==> src/rtl/mult_share_pkg.sv <==
// Shared types and defaults for the shared-multiplier controller.
// Imported by the interface, the arbiter and the controller top.
package mult_share_pkg;

  typedef enum logic [2:0] {
    IDLE      = 3'd0,
    START     = 3'd1,
    WAIT_BUSY = 3'd2,
    RUN       = 3'd3,
    DONE      = 3'd4
  } state_e;

  localparam int DEF_NUM_REQ  = 4;
  localparam int DEF_ID_W     = $clog2(DEF_NUM_REQ);
  localparam int DEF_BUSY_TMO = 4;
  localparam int OPND_W       = 32;
  localparam int PROD_W       = 64;

  // Width of a counter that must hold 0..n-1; never narrower than one bit.
  function automatic int cnt_width(input int n);
    return (n > 1) ? $clog2(n) : 1;
  endfunction

endpackage

==> src/rtl/mult_share_ctrl_if.sv <==
// Requester and multiplier bus of the shared-multiplier controller.
// master = controller side, slave = requesters plus the multiplier.
interface mult_share_ctrl_if
  import mult_share_pkg::*;
#(
  parameter int NUM_REQ = DEF_NUM_REQ,
  parameter int ID_W    = DEF_ID_W
);

  logic [NUM_REQ-1:0]        req_valid;
  logic [NUM_REQ*OPND_W-1:0] req_a;
  logic [NUM_REQ*OPND_W-1:0] req_b;
  logic [NUM_REQ-1:0]        req_ready;
  logic [NUM_REQ-1:0]        resp_valid;
  logic [ID_W-1:0]           resp_id;
  logic [PROD_W-1:0]         resp_product;
  logic                      mul_start;
  logic [OPND_W-1:0]         mul_a;
  logic [OPND_W-1:0]         mul_b;
  logic                      mul_busy;
  logic [PROD_W-1:0]         mul_product;
  logic                      arb_busy;

  modport master (
    input  req_valid, req_a, req_b, mul_busy, mul_product,
    output req_ready, resp_valid, resp_id, resp_product,
           mul_start, mul_a, mul_b, arb_busy
  );

  modport slave (
    output req_valid, req_a, req_b, mul_busy, mul_product,
    input  req_ready, resp_valid, resp_id, resp_product,
           mul_start, mul_a, mul_b, arb_busy
  );

endinterface

==> src/rtl/mult_share_ctrl_rr_arbiter.sv <==
// Combinational round-robin pick: first asserted request at or above ptr_i,
// wrapping modulo NUM_REQ. The pointer register lives in the parent.
module rr_arbiter
  import mult_share_pkg::*;
#(
  parameter int NUM_REQ = DEF_NUM_REQ,
  parameter int ID_W    = DEF_ID_W
) (
  input  logic [NUM_REQ-1:0] req_i,
  input  logic [ID_W-1:0]    ptr_i,
  output logic [NUM_REQ-1:0] grant_o,
  output logic [ID_W-1:0]    idx_o,
  output logic               any_o
);

  logic [ID_W-1:0] cand;

  always_comb begin
    grant_o = '0;
    idx_o   = '0;
    any_o   = 1'b0;
    cand    = '0;
    for (int k = 0; k < NUM_REQ; k++) begin
      cand = ID_W'((int'(ptr_i) + k) % NUM_REQ);
      if (!any_o && req_i[cand]) begin
        any_o         = 1'b1;
        grant_o[cand] = 1'b1;
        idx_o         = cand;
      end
    end
  end

endmodule

==> src/rtl/mult_share_ctrl.sv <==
// Shares one iterative 32x32 multiplier among NUM_REQ requesters: round-robin
// accept, start/busy sequencing with a busy-rise timeout, one-cycle response.
module mult_share_ctrl
  import mult_share_pkg::*;
#(
  parameter int NUM_REQ  = DEF_NUM_REQ,
  parameter int ID_W     = (NUM_REQ > 1) ? $clog2(NUM_REQ) : 1,
  parameter int BUSY_TMO = DEF_BUSY_TMO
) (
  input  logic              clk,
  input  logic              reset,
  mult_share_ctrl_if.master bus
);

  localparam int              CNT_W    = cnt_width(BUSY_TMO);
  localparam logic [CNT_W-1:0] TMO_LAST = CNT_W'(BUSY_TMO - 1);

  state_e              state_q;
  logic [ID_W-1:0]     rr_ptr_q;
  logic [ID_W-1:0]     rr_ptr_d;
  logic [ID_W-1:0]     cur_id_q;
  logic [CNT_W-1:0]    tmo_cnt_q;
  logic [OPND_W-1:0]   mul_a_q;
  logic [OPND_W-1:0]   mul_b_q;
  logic                mul_start_q;
  logic [NUM_REQ-1:0]  resp_valid_q;
  logic [ID_W-1:0]     resp_id_q;
  logic [PROD_W-1:0]   resp_product_q;

  logic [NUM_REQ-1:0]  grant;
  logic [ID_W-1:0]     grant_idx;
  logic                any_req;
  logic                accept;
  logic                enter_done;
  logic [OPND_W-1:0]   sel_a;
  logic [OPND_W-1:0]   sel_b;

  function automatic logic [NUM_REQ-1:0] onehot(input logic [ID_W-1:0] id);
    logic [NUM_REQ-1:0] v;
    v     = '0;
    v[id] = 1'b1;
    return v;
  endfunction

  rr_arbiter #(
    .NUM_REQ (NUM_REQ),
    .ID_W    (ID_W)
  ) u_arb (
    .req_i   (bus.req_valid),
    .ptr_i   (rr_ptr_q),
    .grant_o (grant),
    .idx_o   (grant_idx),
    .any_o   (any_req)
  );

  // Reset masks the combinational accept so no grant is shown while resetting.
  assign accept = (state_q == IDLE) && any_req && !reset;

  assign rr_ptr_d = (cur_id_q == ID_W'(NUM_REQ - 1)) ? '0 : cur_id_q + 1'b1;

  // A multiplier that never raises busy is treated as a zero-length operation.
  assign enter_done = !bus.mul_busy &&
                      (((state_q == WAIT_BUSY) && (tmo_cnt_q == TMO_LAST)) ||
                       (state_q == RUN));

  always_comb begin
    sel_a = '0;
    sel_b = '0;
    for (int i = 0; i < NUM_REQ; i++) begin
      if (grant[i]) begin
        sel_a = bus.req_a[OPND_W*i +: OPND_W];
        sel_b = bus.req_b[OPND_W*i +: OPND_W];
      end
    end
  end

  always_ff @(posedge clk) begin
    if (reset) begin
      state_q        <= IDLE;
      rr_ptr_q       <= '0;
      cur_id_q       <= '0;
      tmo_cnt_q      <= '0;
      mul_a_q        <= '0;
      mul_b_q        <= '0;
      mul_start_q    <= 1'b0;
      resp_valid_q   <= '0;
      resp_id_q      <= '0;
      resp_product_q <= '0;
    end else begin
      mul_start_q  <= 1'b0;
      resp_valid_q <= '0;

      if (enter_done) begin
        resp_valid_q   <= onehot(cur_id_q);
        resp_id_q      <= cur_id_q;
        resp_product_q <= bus.mul_product;
      end

      case (state_q)
        IDLE: begin
          if (accept) begin
            mul_a_q     <= sel_a;
            mul_b_q     <= sel_b;
            cur_id_q    <= grant_idx;
            mul_start_q <= 1'b1;
            state_q     <= START;
          end
        end
        START: begin
          tmo_cnt_q <= '0;
          state_q   <= WAIT_BUSY;
        end
        WAIT_BUSY: begin
          if (bus.mul_busy) begin
            state_q <= RUN;
          end else if (tmo_cnt_q == TMO_LAST) begin
            state_q <= DONE;
          end else begin
            tmo_cnt_q <= tmo_cnt_q + 1'b1;
          end
        end
        RUN: begin
          if (!bus.mul_busy) state_q <= DONE;
        end
        DONE: begin
          rr_ptr_q <= rr_ptr_d;
          state_q  <= IDLE;
        end
        default: state_q <= IDLE;
      endcase
    end
  end

  assign bus.req_ready    = accept ? grant : '0;
  assign bus.resp_valid   = resp_valid_q;
  assign bus.resp_id      = resp_id_q;
  assign bus.resp_product = resp_product_q;
  assign bus.mul_start    = mul_start_q;
  assign bus.mul_a        = mul_a_q;
  assign bus.mul_b        = mul_b_q;
  assign bus.arb_busy     = (state_q != IDLE);

endmodule

==> src/flat_wrapper.sv <==
// flat-port wrapper written by rule: the top's interface ports become plain ports
module mult_share_ctrl_flat import mult_share_pkg::*;
#(
  parameter int NUM_REQ  = DEF_NUM_REQ,
  parameter int ID_W     = (NUM_REQ > 1) ? $clog2(NUM_REQ) : 1,
  parameter int BUSY_TMO = DEF_BUSY_TMO
)
  (clk, reset, bus_req_valid, bus_req_a, bus_req_b, bus_mul_busy, bus_mul_product, bus_req_ready, bus_resp_valid, bus_resp_id, bus_resp_product, bus_mul_start, bus_mul_a, bus_mul_b, bus_arb_busy);
  mult_share_ctrl_if #(.NUM_REQ(NUM_REQ), .ID_W(ID_W)) bus_i ();
  input  logic clk;
  input  logic reset;
  input wire logic [$bits(bus_i.req_valid)-1:0] bus_req_valid;
  input wire logic [$bits(bus_i.req_a)-1:0] bus_req_a;
  input wire logic [$bits(bus_i.req_b)-1:0] bus_req_b;
  input wire logic [$bits(bus_i.mul_busy)-1:0] bus_mul_busy;
  input wire logic [$bits(bus_i.mul_product)-1:0] bus_mul_product;
  output wire logic [$bits(bus_i.req_ready)-1:0] bus_req_ready;
  output wire logic [$bits(bus_i.resp_valid)-1:0] bus_resp_valid;
  output wire logic [$bits(bus_i.resp_id)-1:0] bus_resp_id;
  output wire logic [$bits(bus_i.resp_product)-1:0] bus_resp_product;
  output wire logic [$bits(bus_i.mul_start)-1:0] bus_mul_start;
  output wire logic [$bits(bus_i.mul_a)-1:0] bus_mul_a;
  output wire logic [$bits(bus_i.mul_b)-1:0] bus_mul_b;
  output wire logic [$bits(bus_i.arb_busy)-1:0] bus_arb_busy;
  assign bus_i.req_valid = bus_req_valid;
  assign bus_i.req_a = bus_req_a;
  assign bus_i.req_b = bus_req_b;
  assign bus_i.mul_busy = bus_mul_busy;
  assign bus_i.mul_product = bus_mul_product;
  assign bus_req_ready = bus_i.req_ready;
  assign bus_resp_valid = bus_i.resp_valid;
  assign bus_resp_id = bus_i.resp_id;
  assign bus_resp_product = bus_i.resp_product;
  assign bus_mul_start = bus_i.mul_start;
  assign bus_mul_a = bus_i.mul_a;
  assign bus_mul_b = bus_i.mul_b;
  assign bus_arb_busy = bus_i.arb_busy;
  mult_share_ctrl #(.NUM_REQ(NUM_REQ), .ID_W(ID_W), .BUSY_TMO(BUSY_TMO)) u_core (.clk(clk), .reset(reset), .bus(bus_i));
endmodule
==> config.mk <==
export PLATFORM = ihp-sg13g2
export DESIGN_NAME = mult_share_ctrl_flat
export DESIGN_NICKNAME = d
export VERILOG_FILES = /design/src/rtl/mult_share_pkg.sv /design/src/rtl/mult_share_ctrl_if.sv /design/src/rtl/mult_share_ctrl_rr_arbiter.sv /design/src/rtl/mult_share_ctrl.sv /design/src/flat_wrapper.sv
export SDC_FILE = /design/constraint.sdc
export NUM_CORES = 1
export LEC_CHECK = 0
export BUFFER_PORTS_ARGS = -buffer_cell sg13g2_buf_2
export CAP_MARGIN = 5
export CORE_AREA = 18 18 257 165
export CTS_BUF_LIST = sg13g2_buf_4 sg13g2_buf_8
export DETAILED_ROUTE_END_ITERATION = 8
export DIE_AREA = 0 0 275 183
export PLACE_DENSITY = 0.78
export SLEW_MARGIN = 10
export SYNTH_ARGS = -nofsm -noshare
export SYNTH_HDL_FRONTEND = slang
export SYNTH_SLANG_ARGS = --single-unit
==> constraint.sdc <==
create_clock -name clk -period 1.1 [get_ports clk]
set_input_delay 0.22 -clock clk [delete_from_list [all_inputs] [get_ports clk]]
set_output_delay 0.22 -clock clk [all_outputs]
set_load 0.05 [all_outputs]
# == Yosys cells after proc, flatten, opt, wreduce, memory -nomap -nowiden ==
# Index checks and enable logic that the tools add are counted.
# word_totals
ff_bits,144
in_bits,327
out_inout_bits,140
# classes
addsub,5
magnitude_cmp,10
eq_ne,11
n_mux,49
n_bitwise,5
reduce_logical,26
# ops
op,count
$mux 32,8
$mux 4,5
$lt 2x3->1 const B,5
$mux 1,14
$mux 2,7
$logic_and 1x1->1,12
$mux 3,4
$or 4x4->4,3
$pmux 3 s4,1
$demux 1 s2,5
$ge 2x1->1 const B,5
$bmux 1 s2,4
$add 2x1->2 const B,3
$eq 3x2->1 const B,2
$ne 2x2->1 const B,3
$reduce_and 3->1,2
$logic_not 1->1,5
$add 2x2->2 const B,2
$eq 2x2->1 const B,2
$pmux 2 s2,1
$reduce_or 2->1,2
$eq 3x1->1 const B,1
$eq 3x3->1 const B,1
$logic_not 3->1,1
other kinds (7),8

# == Depth between registers and ports, before layout ==
# Gate-level depths: netlist (run 1).
# depth
word_depth,16
depth_mapped,9
ltp_nobuf,6

# == Hierarchy ==
# From an unflattened synthesis (run 1), not the netlist that was laid out.
# hier_totals
cells_unflattened,833
hier_area_um2,13684.2
# by_module_without_submodules
module,instances,cells_each,area_per_inst_um2,seq_area_each_um2
mult_share_ctrl,1,802,13381.2,7054.4
rr_arbiter,1,31,303.0,0.0

# == Least setup slack after synthesis (run 1) ==
# Ideal clock, no wire load.
# synth_timing
kind,in2out
startpoint,input port bus_req_valid[0]
endpoint,output port bus_req_ready[1]
arrival_time_ps,1025
required_time_ps,880
path_slack_ps,-145
cell_stages,7
cell_sequence,buf_8 -> a21o_1 -> a221oi_1 -> buf_1 -> buf_8 -> buf_8 -> and2_1
# synth_via
elab_chain_cells,15
# synth_lines
element,line_no,text
from (decl),flat_wrapper.sv:12,input wire logic [$bits(bus_i.req_valid)-1:0] bus_req_valid;
$bmux 1 s2,mult_share_ctrl_rr_arbiter.sv:25,if (!any_o && req_i[cand]) begin
$mux 1 (not written as such),mult_share_ctrl_rr_arbiter.sv:25,
$mux 1,mult_share_ctrl_rr_arbiter.sv:25,
$logic_not 1->1,mult_share_ctrl_rr_arbiter.sv:25,
$logic_and 1x1->1,mult_share_ctrl_rr_arbiter.sv:25,
$mux 1,mult_share_ctrl_rr_arbiter.sv:25,
$logic_not 1->1,mult_share_ctrl_rr_arbiter.sv:25,
$logic_and 1x1->1,mult_share_ctrl_rr_arbiter.sv:25,
$mux 1,mult_share_ctrl_rr_arbiter.sv:25,
$logic_not 1->1,mult_share_ctrl_rr_arbiter.sv:25,
$logic_and 1x1->1,mult_share_ctrl_rr_arbiter.sv:25,
$mux 1,mult_share_ctrl_rr_arbiter.sv:25,
$logic_and 1x1->1 (2 in a row),mult_share_ctrl.sv:57,assign accept = (state_q == IDLE) && any_req && !reset;
$mux 4 *,mult_share_ctrl.sv:134,assign bus.req_ready = accept ? grant : '0;
to (decl),flat_wrapper.sv:17,output wire logic [$bits(bus_i.req_ready)-1:0] bus_req_ready;
# Every way passes the cells marked *; elsewhere a longest branch is shown, timed or not. The select of a mux whose other input is x is not followed.

# == Worst setup path after layout (run 1) ==
# layout_timing
startpoint,register u_core.rr_ptr_q[0]
endpoint,output port bus_req_ready[2]
# layout_via
elab_chain_cells,15
# layout_lines
element,line_no,text
from (decl),mult_share_ctrl.sv:19,logic [ID_W-1:0] rr_ptr_q;
from (signal assigned),mult_share_ctrl.sv:126,rr_ptr_q <= rr_ptr_d;
"parallel branches: the longest is 14 deep, another holds $lt 2x3->1",--,
$mux 4 *,mult_share_ctrl.sv:134,
# Mark *: on every way between the ends. The select of a mux whose other input is x is not followed.

==> results of run 1 <==
==> layout by cell type (no fill, tap or decap), types with 20 or more instances in the layout <==
cell | Yosys | layout
buf_16 | 5 | 23
a221oi_1 | 67 | 67
nand2b_1 | 72 | 71
a21oi_1 | 75 | 70
buf_1 | 20 | 95
a22oi_1 | 128 | 128
buf_8 | 16 | 98
buf_2 | 26 | 488
inv_1 | 4 | 20
nand2_1 | 139 | 138
tiehi | 1 | 144
dfrbpq_1 | 144 | 140
==> power by group through the flow <==
| stage | registers (uW) | clock network (uW) | logic, uW |
|---|---|---|---|
| floorplan | 8970 | 0 | 1010 |
| global placement | 8080 | 0 | 3170 |
| detailed placement | 8100 | 0 | 3190 |
| CTS | 8050 | 5130 | 3320 |
| global route | 8090 | 5400 | 3690 |
| finish | 8050 | 5060 | 3500 |
==> path summary, 6_finish.rpt <==
check,slack [ns],startpoint,cells after the start,endpoint
min,0.1,bus_mul_product[7],3,u_core.bus.resp_product[7]
max reg2reg,-0.30,u_core.rr_ptr_q[0],9,u_core.bus.mul_b[11]
min reg2reg,0.29,u_core.bus.resp_product[37],2,u_core.bus.resp_product[37]
max,-0.36,u_core.rr_ptr_q[0],7,bus_req_ready[2]
==> kinds of logic (layout without fill, tap and decap cells) <==
logic type | Yosys count | after routing
AO/OA/AOI/OAI | 282 | 282
AND/OR/NAND/NOR | 244 | 244
flip-flops | 144 | 144
buffers and inverters | 89 | 742
other | 1 | 144
XOR/XNOR | 1 | 1
multiplexers | 1 | 1
==> metrics by stage <==
stage,utilization [%],instances
2_1_floorplan,-,905
3_5_place_dp,57.1,1463
5_1_grt,64.7,1558
3_3_place_gp,57.0,1462
4_1_cts,62.7,1546
6_report,64.7,1558
==> routing by layer <==
metal / share of wire (%) / vias up / track usage [%]
Metal1: - / 4373 / -
Metal2: 56 / 4104 / 29.4
Metal3: 41 / 251 / 17.7
Metal4: 3.5 / 4 / 0.727
Metal5: 0.032 / - / 0
==> layout make-up <==
class | count | area, um2
multi-input cells | 528 | 5240
repair buffers | 670 | 7530
clock inverters | 16 | 87.1
clock buffers | 49 | 1160
tie cells | 144 | 1050
fillers | 1744 | 12100
inverters | 7 | 54.4
flip-flops and latches | 144 | 7060
==> state kept, by name, indices dropped and copies added (netlist names) <==
name	cells
u_core.bus.mul_b	32
u_core.tmo_cnt_q	2
u_core.rr_ptr_q	2
u_core.bus.resp_id	2
u_core.bus.resp_valid	4
u_core.bus.mul_a	32
u_core.bus.mul_start	1
u_core.state_q	3
u_core.bus.resp_product	64
u_core.cur_id_q	2
==> repair_timing <==
item | 4_1_cts | 5_1_grt
pin swaps | 131 | 45
resized for setup | 73 | 58
setup endpoints to repair | 109 | 140
setup buffers | 32 | 17
==> critical path, cell delays in order (launching register included) <==
cell and delay, ns:
dfrbpq_2 0.19, buf_1 0.07, nand2b_1 0.12, a221oi_1 0.19, nor2_2 0.10, buf_8 0.10, and2_2 0.09, buf_8 0.09
==> results.toml, run 1 <==
[outcome]
status = "finished, violations left"
violations = "max-fanout violations, negative setup slack"

[synth]
syn_area_per_cell_um2 = 17.7
synth_comb_area_leader = "compound AO/OA/AOI/OAI gates"
muxShareOfSynthArea_pct = 0.135
synth_xor_area_share_pct = 0.108
syn-cell-area_um2 = 13500
yosysMostFrequentCell = "dfrbpq_1"
synth_compound_area_share_pct = 23.4
ys_types = 32
synthSimpleGateAreaFrac_pct = 14.7
ys_top_cells_by_area = "dfrbpq_1 52%, a22oi_1 10%, nand2_1 7.5%"
seq_area_frac_synth_pct = 52.3
synth_area_leader_cell = "dfrbpq_1"
synth_top_cell_area_share_pct = 52.3
synth_cells = 762
ys.flop_type = "dfrbpq_1"
synth_common_cells = "144 x dfrbpq_1, 139 x nand2_1, 128 x a22oi_1"
ys_warn_count = 1
synth_seq_cells = 144

[placement]
port_buffers = 466
dp_slack_ns = -0.412
place.gp.congestion = 0.643
place_area_um2 = 19600
dp_hpwl_um = 38200

[sta]
min_period_over_period_pct = 133
fmax_ghz = 0.684
layout_setup_ws_ns = -0.363
whs_ns = 0.0978
final.setup.tns_ns = -15.04
worstMarginPinSlew_ns = 0.235
skew_ns = 0.00476
drv_fanout = 1
drv_slew = 0
finalSetupViolations = 68
rsz0062_at_grt = "yes"
relSlewSlack_pct = 90.6
hold_viol = 0
min_period_ns = 1.46

[clock_tree]
clockBufferDepth = 3
cts_hold_buf = 0
root_buffer = "buf_8"
clock_latency_ns = 0.29
cts_buffers = 49
tritoncts = "built"
clk_pin_slew_ns = 0.03
cts_num_sinks = 144
cts-htree-levels = 5

[grt]
gr-total-overflow = 0
grt_use_total_pct = 11.6
grt_pass1_vias = 9110
antenna_found_initial = 0
grt_pass1_wl_um = 67300
grt_max_degree = 17

[floorplan]
core_area_um2 = 34300
io_pins = 467
die_w_um = 275
taps = 0
num_rows = 38
die-area_um2 = 50300
start_util_pct = 39.4
die_height_um = 183

[power]
irDropWorstVdd_mv = 11.7
internal_power_uw = 12600
p_total_uw = 16600
leakage_uw = 0.946
powerDensity_nw_per_um2 = 749
seq_power_share_pct = 48.5
clockPowerShare_pct = 30.4
p_sw_share_pct = 24.2
pwr-share-comb_pct = 21.1
switchingPower_uw = 4010

[setup_path]
arrival_ns = 1.24
cp_data_required_time_ns = 0.88
crit_type = "flop to output pin"
setup.worst_path.start_class = "flop"
cp_max_fo = 4
endpoint_kind = "output pin"

[cells_and_area]
final_cell_area_um2 = 22200
nets = 1871
drive_gt1_share_pct = 42.0
area_growth_pct = 64.4
antenna_cells = 0

[detailed_routing]
wl_metal3_um = 19200
wl_metal4_um = 1620
routed_wl_um = 47100
drt-metal2-wl_um = 26300
antenna_left = 0
dr.pass1.iters = 4
vias = 8732
drt_iter0_drc = 709
wl_per_cell_um = 30.2
via_per_inst = 5.60
drc = 0

[run]
max_cap_violations = 0

[min_path]
hold_class = "primary input to flop"
(Power assumes the default switching activity.)
==> run 2, diff against run 1 <==
--- a/config.mk
+++ b/config.mk
@@ -5,13 +5,14 @@
 export SDC_FILE = /design/constraint.sdc
 export NUM_CORES = 1
 export LEC_CHECK = 0
+export ABC_AREA = 1
 export BUFFER_PORTS_ARGS = -buffer_cell sg13g2_buf_2
 export CAP_MARGIN = 5
-export CORE_AREA = 18 18 257 165
+export CORE_AREA = 18 18 281 179
 export CTS_BUF_LIST = sg13g2_buf_4 sg13g2_buf_8
 export DETAILED_ROUTE_END_ITERATION = 8
-export DIE_AREA = 0 0 275 183
-export PLACE_DENSITY = 0.78
+export DIE_AREA = 0 0 299 197
+export PLACE_DENSITY = 0.75
 export SLEW_MARGIN = 10
 export SYNTH_ARGS = -nofsm -noshare
 export SYNTH_HDL_FRONTEND = slang
==> results.toml, run 2 <==
[synth]
ys.flop_type = "dfrbpq_1"
synth_cells = 1143
syn-cell-area_um2 = 16400
yosysMostFrequentCell = "nand2_1"
synth_top_cell_area_share_pct = 43.1
synth_compound_area_share_pct = 13.3
ys_top_cells_by_area = "dfrbpq_1 43%, nand3_1 12%, nand2_1 9.9%"
syn_area_per_cell_um2 = 14.3
ys_types = 30
seq_area_frac_synth_pct = 43.1
synth_common_cells = "224 x nand2_1, 208 x nand3_1, 144 x dfrbpq_1"
synth_xor_area_share_pct = 0.266
synth_comb_area_leader = "simple AND/OR/NAND/NOR gates"
synth_area_leader_cell = "dfrbpq_1"
muxShareOfSynthArea_pct = 0
synth_seq_cells = 144
synthSimpleGateAreaFrac_pct = 31.4
ys_warn_count = 1

[cells_and_area]
drive_gt1_share_pct = 44.1
area_growth_pct = 62.3
nets = 2311
antenna_cells = 0
regArea_um2 = 7060
final_common_cell = "buf_2"
final_cell_mix = "504 x buf_2, 208 x nand3_1, 153 x nand2_1"
largest_register_ff_count = 64
stdcell_count = 1998
multi_input_area_um2 = 7820
n_fill_cell = 2185

[sta]
worstMarginPinSlew_ns = 0.195
final.setup.tns_ns = -47.22
hold_viol = 0
fmax_ghz = 0.538
min_period_ns = 1.86
finalSetupViolations = 72
relSlewSlack_pct = 92.2
drv_fanout = 1
rsz0062_at_grt = "yes"
skew_ns = 0.00610
min_period_over_period_pct = 169
layout_setup_ws_ns = -0.758
drv_slew = 0

[run]
max_cap_violations = 0

[clock_tree]
cts_hold_buf = 0
clock_latency_ns = 0.30
clockBufferDepth = 3
root_buffer = "buf_8"
cts-htree-levels = 5
tritoncts = "built"
cts_buffers = 49
cts_num_sinks = 144
clk_pin_slew_ns = 0.03

[setup_path]
crit_buf_inv = 6
crit_path_top_delay_cell = "dfrbpq_2"
worstRegToRegCells = 19
critPathMaxStageDelay_ns = 0.20
rrSetupSlack_ns = -0.76
crit_top_cell = "buf_8"
crit_family = "buffers and inverters"
cp_data_required_time_ns = 0.88
endpoint_kind = "output pin"
arrival_ns = 1.64
reg2reg_to = "u_core.bus.mul_b[6]"
rr_startpoint = "u_core.rr_ptr_q[0]"
path_cells = "buf_8 -> xnor2_1 -> buf_2 -> o21ai_1 -> buf_2 -> nand3_1 -> nand3_1 -> buf_4 -> buf_8 -> and3_2 -> buf_8"
crit_type = "flop to output pin"
setup.worst_path.start_class = "flop"
cp_max_fo = 4

[detailed_routing]
drc = 0
via_per_inst = 5.32
antenna_left = 0
drt_iter0_drc = 700
routed_wl_um = 54500
dr.pass1.iters = 5
wl_per_cell_um = 27.3
vias = 10635

[floorplan]
io_pins = 467
die-area_um2 = 58900
die_height_um = 197
taps = 0
die_w_um = 299
num_rows = 42
core_area_um2 = 41700
start_util_pct = 39.3

[power]
internal_power_uw = 16500
irDropWorstVdd_mv = 26.2
clockPowerShare_pct = 21.2
pwr-share-comb_pct = 38.9
leakage_uw = 1.18
powerDensity_nw_per_um2 = 904
seq_power_share_pct = 39.8
p_sw_share_pct = 31.3
switchingPower_uw = 7520

[grt]
grt_pass1_vias = 10751
grt_use_total_pct = 11.7
grt_pass1_wl_um = 79200
gr-total-overflow = 0
grt_max_degree = 17
antenna_found_initial = 0

[placement]
placedCellCount = 1884
place.gp.congestion = 0.620
port_buffers = 466
dp_hpwl_um = 44100

[min_path]
hold_class = "primary input to flop"
hold_path_startpoint = "bus_mul_product[3]"
min_path_cells = 3
min_to = "u_core.bus.resp_product[3]"

[outcome]
status = "finished, violations left"
violations = "max-fanout violations, negative setup slack"
==> run 2: cell types whose count changed after synthesis, sizes merged, moves of 65 or more <==
| cell | previous run | this run |
|---|---|---|
| a221oi | 67 | 0 |
| a22oi | 128 | 1 |
| inv | 7 | 84 |
| nand2 | 139 | 226 |
| nand2b | 72 | 1 |
| nand3 | 1 | 208 |
| nor2b | 2 | 67 |
==> run 2: area by class of cell <==
class	count	area share [%]
sequential	144	26.6
tie	144	3.94
clock inverter	16	0.328
inverter	84	1.82
timing repair buffer	745	33.5
multi-input combinational	816	29.5
clock buffer	49	4.35
==> run 2: kinds of logic after synthesis <==
family                    after synthesis
buffers and inverters                 182
other                                   1
DFF                                   144
AOI/OAI and AO/OA                     213
xor gates and xnor gates                3
and+or+nand+nor                       600
==> run 2: timing repair <==
item	CTS	global route
setup buffers	44	11
gates resized for setup	181	49
pin swaps	76	28
setup endpoints to repair	91	90
==> run 2: through the flow <==
stage	hold WS, ns	setup slack, ns	instance area [um2]	total power (uW)	util [%]
6_report	0.117	-0.758	26600	24000	63.7
3_3_place_gp	0.273	-0.576	23300	17800	55.9
2_1_floorplan	0.264	-0.392	17600	15000	-
4_1_cts	0.0895	-0.768	26300	23800	63.0
5_1_grt	0.0863	-0.897	26600	25000	63.7
3_5_place_dp	0.277	-0.917	23300	18000	55.9
==> run 2: worst max path at each step <==
stage	startpoint	end	slack [ns]	cells after the start
after floorplan	u_core.rr_ptr_q[1]	bus_req_ready[3]	-0.39	9
after global placement	u_core.rr_ptr_q[0]	u_core.bus.mul_a[28]	-0.58	14
after detailed placement	u_core.rr_ptr_q[0]	u_core.bus.mul_b[30]	-0.92	13
after CTS	u_core.rr_ptr_q[0]	bus_req_ready[0]	-0.77	13
after global routing	u_core.rr_ptr_q[0]	bus_req_ready[3]	-0.90	12
final	u_core.rr_ptr_q[0]	bus_req_ready[3]	-0.76	11
==> run 2: layer usage <==
| layer | vias to the layer above | track usage (%) | wire length (um) |
|---|---|---|---|
| Metal1 | 5432 | - | - |
| Metal2 | 4881 | 29.9 | 30700 |
| Metal3 | 313 | 17.8 | 22000 |
| Metal4 | 9 | 0.417 | 1730 |
| Metal5 | - | 0 | 79 |
==> run 2: worst min-delay path: cells and delay by family <==
family,cells,cell delay [ns]
buf+inv,1,0.06
compound gates,2,0.11
==> run 2: power by group through the flow <==
stage	clock, uW	combinational (uW)	sequential, uW
floorplan	0	3400	11600
global route	5440	9850	9660
CTS	5150	9110	9550
finish	5100	9350	9570
global placement	0	8250	9550
detailed placement	0	8370	9600
